`src/rtl/uart_rx_fifo.sv`:
```
// rtl/uart_rx_fifo.sv - UART receive-side byte capture with show-ahead FIFO
// Acknowledges each level-held receiver byte once and buffers it for host pops.
module uart_rx_fifo #(
  parameter int WIDTH_DATA = 8,
  parameter int DEPTH_LOG2 = 4
) (
  input  logic                  i_clk,
  input  logic                  i_nrst,
  input  logic                  i_rx_rdy,
  input  logic [WIDTH_DATA-1:0] i_rx_data,
  output logic                  o_rx_re,
  input  logic                  i_rd,
  output logic [WIDTH_DATA-1:0] o_data,
  output logic                  o_empty,
  output logic                  o_full,
  output logic [DEPTH_LOG2:0]   o_count,
  output logic                  o_ovr,
  input  logic                  i_ovr_clr,
  input  logic                  i_flush
);

  localparam int DEPTH = 1 << DEPTH_LOG2;
  localparam logic [DEPTH_LOG2:0] COUNT_FULL = (DEPTH_LOG2+1)'(DEPTH);

  typedef enum logic {IDLE, ACK} state_t;

  state_t                 state_q, state_d;
  logic                   push_req;
  logic                   push_ok;
  logic                   pop;
  logic                   drop;
  logic [DEPTH_LOG2-1:0]  wr_ptr, rd_ptr;
  logic [WIDTH_DATA-1:0]  mem [DEPTH];

  // A byte is taken only on the IDLE->ACK transition, so a rdy still held in ACK is ignored.
  always_comb begin
    state_d  = state_q;
    push_req = 1'b0;
    case (state_q)
      IDLE: begin
        if (i_rx_rdy) begin
          push_req = 1'b1;
          state_d  = ACK;
        end
      end
      ACK: begin
        if (!i_rx_rdy) state_d = IDLE;
      end
      default: state_d = IDLE;
    endcase
  end

  always_ff @(posedge i_clk or negedge i_nrst) begin
    if (!i_nrst) begin
      state_q <= IDLE;
      o_rx_re <= 1'b0;
    end else begin
      state_q <= state_d;
      o_rx_re <= push_req;
    end
  end

  assign pop     = i_rd && !o_empty;
  assign push_ok = push_req && (!o_full || pop);
  assign drop    = push_req && o_full && !pop;

  always_ff @(posedge i_clk) begin
    if (push_ok && !i_flush) mem[wr_ptr] <= i_rx_data;
  end

  always_ff @(posedge i_clk or negedge i_nrst) begin
    if (!i_nrst) begin
      wr_ptr  <= '0;
      rd_ptr  <= '0;
      o_count <= '0;
    end else if (i_flush) begin
      wr_ptr  <= '0;
      rd_ptr  <= '0;
      o_count <= '0;
    end else begin
      if (push_ok) wr_ptr <= wr_ptr + 1'b1;
      if (pop)     rd_ptr <= rd_ptr + 1'b1;
      case ({push_ok, pop})
        2'b10:   o_count <= o_count + 1'b1;
        2'b01:   o_count <= o_count - 1'b1;
        default: o_count <= o_count;
      endcase
    end
  end

  // Setting beats clearing so an overrun coincident with a clear is never lost.
  always_ff @(posedge i_clk or negedge i_nrst) begin
    if (!i_nrst)        o_ovr <= 1'b0;
    else if (drop)      o_ovr <= 1'b1;
    else if (i_ovr_clr) o_ovr <= 1'b0;
  end

  assign o_empty = (o_count == '0);
  assign o_full  = (o_count == COUNT_FULL);
  assign o_data  = o_empty ? '0 : mem[rd_ptr];

endmodule
```
`config.mk`:
```
export PLATFORM = asap7
export DESIGN_NAME = uart_rx_fifo
export DESIGN_NICKNAME = d
export VERILOG_FILES = /design/src/rtl/uart_rx_fifo.sv
export SDC_FILE = /design/constraint.sdc
export NUM_CORES = 1
export LEC_CHECK = 0
export BUFFER_PORTS_ARGS = -buffer_cell BUFx2_ASAP7_75t_R
export CAP_MARGIN = 5
export CELL_PAD_IN_SITES_DETAIL_PLACEMENT = 1
export CELL_PAD_IN_SITES_GLOBAL_PLACEMENT = 1
export CORE_UTILIZATION = 53
export CORNER = TC
export CTS_BUF_LIST = BUFx16f_ASAP7_75t_R
export CTS_CLUSTER_DIAMETER = 5
export DETAILED_ROUTE_END_ITERATION = 10
export GPL_TIMING_DRIVEN = 0
export PLACE_DENSITY = 0.94
export SYNTH_ARGS = -nofsm -noshare
export SYNTH_HDL_FRONTEND = slang
export SYNTH_SLANG_ARGS = --single-unit
```
`constraint.sdc`:
```
# times in ps, capacitances in fF
create_clock -name i_clk -period 770 [get_ports i_clk]
set_clock_uncertainty 5 [all_clocks]
set_input_delay 154 -clock i_clk [delete_from_list [all_inputs] [get_ports i_clk]]
set_output_delay 154 -clock i_clk [all_outputs]
set_load 5 [all_outputs]
```
==> results.sh, run 1 <==
export IMPL_worstMarginPinSlew_ps=98.9
export IMPL_clkPwrFrac_pct=36.1
export IMPL_dr_pass1_iters=4
export IMPL_remaining_drc_errors=0
export IMPL_worst_path_largest_cell_delay_ps=82
export IMPL_final_cells=984
export IMPL_wirelength_um=2590
export IMPL_final_max_slew_viol_count=0
export IMPL_dp_slack_ps=304
export IMPL_synth_area_um2=104
export IMPL_ir_worst_vdd_mv=2.70
export IMPL_hp_class="flop to flop"
export IMPL_viasPerCell=7.48
export IMPL_crit_type="flop to output pin"
export IMPL_cpMostUsedCell="BUFx2"
export IMPL_path_delay_family="compound AO/OA/AOI/OAI gates"
export IMPL_synth_area_leader_cell="DFFHQNx1"
export IMPL_internal_power_w=0.000550
export IMPL_cts_root_buf="BUFx16f"
export IMPL_p_comb_share_pct=32.1
export IMPL_grt_setup_unrepaired="false"
export IMPL_synth_compound_area_share_pct=23.4
export IMPL_syn_avg_cell_area_um2=0.128
export IMPL_syn2layout_area_growth_pct=13.2
export IMPL_hpwlAfterDp_um=1750
export IMPL_nets=885
export IMPL_overflow=0
export IMPL_status="completed"
export IMPL_io_buffers=23
export IMPL_cp_max_fo=10
export IMPL_grt_pass1_wl_um=3910
export IMPL_synthAdderAreaFrac_pct=0.394
export IMPL_min_period_ps=534
export IMPL_io_pins=31
export IMPL_synth_comb_area_leader="simple AND/OR/NAND/NOR gates"
export IMPL_first_iter_violations=185
export IMPL_p_leak_nw=113
export IMPL_clkLatencyLatePin_ps=62
export IMPL_synth_cell_type_count=31
export IMPL_antenna_cells=0
export IMPL_antenna_left=0
export IMPL_rows=51
export IMPL_core_um2=192
export IMPL_cp_required_ps=611
export IMPL_seq_power_share_pct=31.8
export IMPL_synthFlopType="DFFHQNx1"
export IMPL_final_common_cell="NAND2x1"
export IMPL_place_gp_congestion=0.568
export IMPL_cts_buffers=17
export IMPL_postCtsSetupBuffers=0
export IMPL_grt_pass1_vias=6851
export IMPL_yosys_register_bits=144
export IMPL_cp_slowest_cell="DFFASRHQNx1"
export IMPL_syn_inst=812
export IMPL_synth_area_top_cells="DFFHQNx1, NAND2x1, OA21x2, OA211x2, DFFASRHQNx1"
export IMPL_hold_viol=0
export IMPL_setup_viol=0
export IMPL_power_density_mw_per_mm2=7020
export IMPL_htree_levels=4
export IMPL_grt_util_all_layers_pct=12.3
export IMPL_synth_simple_area_share_pct=24.9
export IMPL_netSwitchingFraction_pct=33.1
export IMPL_hold_slack_ps=46.7
export IMPL_yosys_warnings=1
export IMPL_relSlewSlack_pct=69.1
export IMPL_start_util_pct=54.0
export IMPL_avgRoutedWirePerCell_um=2.63
export IMPL_most_common_layout_cells="NAND2x1, DFFHQNx1, OA21x2, INVx1, BUFx2"
export IMPL_die_w_um=16.0
export IMPL_synth_top_area_share_pct=36.0
export IMPL_drv_cap=0
export IMPL_design_die_area_um2=255
export IMPL_numClockSinks=144
export IMPL_fp_dieH_um=16.0
export IMPL_worst_slack_ps=236
export IMPL_worst_path_buf_inv=3
export IMPL_path_cells="INVx1, BUFx2, OA211x2, AO21x1, OA21x2, AO32x1, BUFx2"
export IMPL_post_route_period_util_pct=69.4
export IMPL_clkTransAtPathRegs_ps=14
export IMPL_vias=7363
export IMPL_grt_max_degree=17
export IMPL_power_switching_w=0.000272
export IMPL_dp_cells=952
export IMPL_cts_tree="done"
export IMPL_drive_above_1_share_pct=33.1
export IMPL_power_total_w=0.000823
export IMPL_cp_end_kind="output pin"
export IMPL_cts_hold_buffers=0
export IMPL_crit_arrival_ps=375
export IMPL_synthArstFlopShare_pct=11.1
export IMPL_fin_tns_setup_ps=0
export IMPL_cts_resized=0
export IMPL_cts_buffer_depth=2
export IMPL_synthXorXnorAreaFrac_pct=0.619
export IMPL_clock_fmax_mhz=1870
export IMPL_critPathLaunchType="flop"
export IMPL_yosysSeqAreaShare_pct=41.9
[routing by layer]
metal  global-route usage, %  routed length, um  vias to the layer above
M1                         -                  -                     2780
M2                      29.1                992                     4081
M3                      25.1               1290                      450
M4                      3.05                257                       50
M5                      2.42                 48                        2
M6                         0                  0                        0
M7                         0                  0                        -
[power by group through the flow]
stage                     Combinational (W)  Sequential, W  Clock [W]
after global placement             0.000258       0.000266          0
after global routing               0.000273       0.000262   0.000305
after floorplan                    0.000215       0.000262          0
final                              0.000264       0.000261   0.000298
after detailed placement           0.000260       0.000266          0
after CTS                          0.000263       0.000261   0.000297
[state kept, by name, indices dropped and copies added, names as in the netlist]
name and count:
o_ovr 1, o_count 5, wr_ptr 4, state_q 1, o_rx_re 1, rd_ptr 4
mem 128
[logic make-up (layout without fill, tap and decap cells)]
group	Yosys count	count (layout)
AO/OA/AOI/OAI	230	230
XOR/XNOR	4	4
flip-flops	144	144
buffers and inverters	154	209
AND/OR/NAND/NOR	277	277
adder cells (fa/ha/maj)	2	2
other	1	16
[synth_stat cells, types with 2 or more instances]
cell / count
OR5x1: 2
AND5x2: 6
AND3x1: 8
OAI21x1: 27
XNOR2x2: 4
BUFx6f: 2
AND2x2: 7
OA21x2: 86
FAx1: 2
INVx1: 83
NAND2x1: 164
DFFASRHQNx1: 16
OR4x1: 6
AO32x1: 9
BUFx3: 13
OR2x2: 2
BUFx2: 55
DFFHQNx1: 128
OR3x1: 36
AO21x1: 47
NOR2x1: 42
OA211x2: 58
[final cells by class]
| type | instances | area [um2] |
|---|---|---|
| plain buffers | 70 | 5.44 |
| clock buffers | 19 | 6.09 |
| clock inverters | 13 | 2.26 |
| fillers | 1363 | 74.5 |
| inverters | 84 | 3.70 |
| multi-input cells | 513 | 51.1 |
| flip-flops and latches | 144 | 43.4 |
| well taps | 102 | 2.97 |
| tie cells | 16 | 0.700 |
| repair buffers | 23 | 1.68 |
[through the flow]
step                      util [%]  area, um2
after floorplan                  -        104
after global placement        56.8        109
after detailed placement      56.8        109
after CTS                     61.1        117
after global routing          61.1        117
final                         61.1        117
[final timing paths]
check | end | depth (start not counted) | slack (ps) | startpoint
setup / recovery | o_data[4] | 7 | 236 | rd_ptr[0]$_DFFE_PN0P_
hold / removal | mem[6][3]$_DFFE_PP_ | 1 | 47 | mem[6][3]$_DFFE_PP_
setup reg to reg | o_count[3]$_DFFE_PN0P_ | 8 | 398 | o_count[0]$_DFFE_PN0P_
hold reg to reg | mem[6][3]$_DFFE_PP_ | 1 | 47 | mem[6][3]$_DFFE_PP_
max in group asynchronous | rd_ptr[3]$_DFFE_PN0P_ | 1 | 640 | i_nrst
min in group asynchronous | o_count[1]$_DFFE_PN0P_ | 1 | 93 | i_nrst
(Power assumes the default switching activity.)
==> inputs of run 2 (changes only) <==
--- a/config.mk
+++ b/config.mk
@@ -9,13 +9,13 @@
 export CAP_MARGIN = 5
 export CELL_PAD_IN_SITES_DETAIL_PLACEMENT = 1
 export CELL_PAD_IN_SITES_GLOBAL_PLACEMENT = 1
-export CORE_UTILIZATION = 53
+export CORE_UTILIZATION = 50
 export CORNER = TC
 export CTS_BUF_LIST = BUFx16f_ASAP7_75t_R
 export CTS_CLUSTER_DIAMETER = 5
 export DETAILED_ROUTE_END_ITERATION = 10
 export GPL_TIMING_DRIVEN = 0
-export PLACE_DENSITY = 0.94
+export PLACE_DENSITY = 0.9
 export SYNTH_ARGS = -nofsm -noshare
 export SYNTH_HDL_FRONTEND = slang
 export SYNTH_SLANG_ARGS = --single-unit
==> constraint.sdc (replaced) <==
# times in ps, capacitances in fF
create_clock -name i_clk -period 540 [get_ports i_clk]
set_clock_uncertainty 5 [all_clocks]
set_input_delay 108 -clock i_clk [delete_from_list [all_inputs] [get_ports i_clk]]
set_output_delay 108 -clock i_clk [all_outputs]
set_load 5 [all_outputs]
==> results.sh, run 2 (synthesis gave the netlist of run 1 again) <==
export IMPL_status="completed"
export IMPL_first_iter_violations=171
export IMPL_drive_above_1_share_pct=33.1
export IMPL_path_cells="INVx1, BUFx2, OA211x2, AO21x1, OA21x2, AO32x1, BUFx2"
export IMPL_fillers=1434
export IMPL_hold_slack_ps=47.2
export IMPL_ir_worst_vdd_mv=4.04
export IMPL_startpoint="rd_ptr[0]$_DFFE_PN0P_"
export IMPL_crit_type="flop to output pin"
export IMPL_dp_cells=956
export IMPL_hp_class="flop to flop"
export IMPL_clkTransAtPathRegs_ps=12
export IMPL_avgRoutedWirePerCell_um=2.55
export IMPL_r2r_end="o_count[3]$_DFFE_PN0P_"
export IMPL_top_regs="mem: 128 flops, o_count: 5 flops"
export IMPL_clkLatencyLatePin_ps=61
export IMPL_final_cells=988
export IMPL_cts_resized=0
export IMPL_place_gp_congestion=0.590
export IMPL_htree_levels=4
export IMPL_nets=885
export IMPL_worstMarginPinSlew_ps=100
export IMPL_largest_reg_flops=128
export IMPL_cts_root_buf="BUFx16f"
export IMPL_cpMostUsedCell="BUFx2"
export IMPL_drv_cap=0
export IMPL_hpwlAfterDp_um=1710
export IMPL_io_buffers=23
export IMPL_rows=53
export IMPL_dp_slack_ps=107
export IMPL_multi_input_area_um2=51.1
export IMPL_cts_buffer_depth=2
export IMPL_utilization_pct=56.4
export IMPL_grt_max_degree=17
export IMPL_antenna_left=0
export IMPL_viasPerCell=7.45
export IMPL_core_um2=206
export IMPL_post_route_period_util_pct=92.7
export IMPL_regArea_um2=43.4
export IMPL_cts_tree="done"
export IMPL_io_pins=31
export IMPL_start_util_pct=50.4
export IMPL_syn2layout_area_growth_pct=11.9
export IMPL_design_die_area_um2=269
export IMPL_cp_slowest_cell="DFFASRHQNx1"
export IMPL_remaining_drc_errors=0
export IMPL_overflow=0
export IMPL_crit_end="o_data[6]"
export IMPL_final_max_slew_viol_count=0
export IMPL_crit_arrival_ps=388
export IMPL_cp_max_fo=10
export IMPL_min_period_ps=501
export IMPL_fp_dieH_um=16.4
export IMPL_die_w_um=16.4
export IMPL_hold_viol=0
export IMPL_clock_fmax_mhz=2000
export IMPL_worstRegToRegCells=8
export IMPL_final_common_cell="NAND2x1"
export IMPL_regToRegSetupSlack_ps=158
export IMPL_vias=7358
export IMPL_cp_required_ps=427
export IMPL_most_common_layout_cells="NAND2x1, DFFHQNx1, OA21x2, INVx1, BUFx2"
export IMPL_fin_tns_setup_ps=0
export IMPL_setup_viol=0
export IMPL_numClockSinks=144
export IMPL_worst_slack_ps=39.4
export IMPL_cp_end_kind="output pin"
export IMPL_regMostFlops="mem"
export IMPL_wirelength_um=2520
export IMPL_power_density_mw_per_mm2=9870
export IMPL_cts_buffers=17
export IMPL_critPathLaunchType="flop"
export IMPL_grt_util_all_layers_pct=11.6
export IMPL_relSlewSlack_pct=68.7
export IMPL_grt_pass1_vias=6933
export IMPL_grt_setup_unrepaired="false"
export IMPL_dr_pass1_iters=4
export IMPL_r2r_start="o_count[0]$_DFFE_PN0P_"
export IMPL_grt_pass1_wl_um=3780
export IMPL_p_leak_nw=112
export IMPL_cts_hold_buffers=0
export IMPL_worst_path_largest_cell_delay_ps=86
export IMPL_postCtsSetupBuffers=0
export IMPL_antenna_cells=0
## run 2: per-layer routing
metal / part of all wire [%] / routed length, um / track usage, % / vias to the layer above
M1: - / - / - / 2780
M2: 38 / 958 / 26.6 / 4174
M3: 52 / 1300 / 24.8 / 353
M4: 8.2 / 207 / 2.26 / 51
M5: 1.9 / 49 / 2.57 / 0
M6: 0 / 0 / 0 / 0
M7: 0 / 0 / 0 / -
## run 2: report_power, final
group / internal [W] / switching (W) / total, W
Combinational: 0.000184 / 0.000198 / 0.000382
Clock: 0.000237 / 0.000153 / 0.000391
Sequential: 0.000345 / 0.0000258 / 0.000371
## run 2: critical path, delay by kind of cell (launching register included)
family | cells | cell delay [ps]
flops | 1 | 86
buf+inv | 3 | 111
compound gates | 4 | 128
## run 2: worst min path at each step
stage | startpoint | end | depth (start not counted)
after CTS | i_rx_rdy | state_q$_DFF_PN0_ | 1
after global routing | i_rx_rdy | state_q$_DFF_PN0_ | 1
after detailed placement | mem[6][5]$_DFFE_PP_ | mem[6][5]$_DFFE_PP_ | 1
after floorplan | mem[6][0]$_DFFE_PP_ | mem[6][0]$_DFFE_PP_ | 1
after global placement | mem[6][0]$_DFFE_PP_ | mem[6][0]$_DFFE_PP_ | 1
final | mem[6][2]$_DFFE_PP_ | mem[6][2]$_DFFE_PP_ | 1
## run 2: final cells by class
type                    instances  share of cell area (%)
multi-input cells             513                    44.1
inverters                      84                    3.19
repair buffers                 23                    1.45
clock inverters                14                   0.943
flip-flops and latches        144                    37.4
tie cells                      16                   0.604
plain buffers                  70                    4.69
clock buffers                  18                    4.98
well taps                     106                    2.67
## run 2: stage by stage
stage | total power (W) | cell area, um2
2_1_floorplan | 0.000681 | 104
3_3_place_gp | 0.000752 | 109
3_5_place_dp | 0.000755 | 109
4_1_cts | 0.00114 | 116
5_1_grt | 0.00117 | 116
6_report | 0.00114 | 116
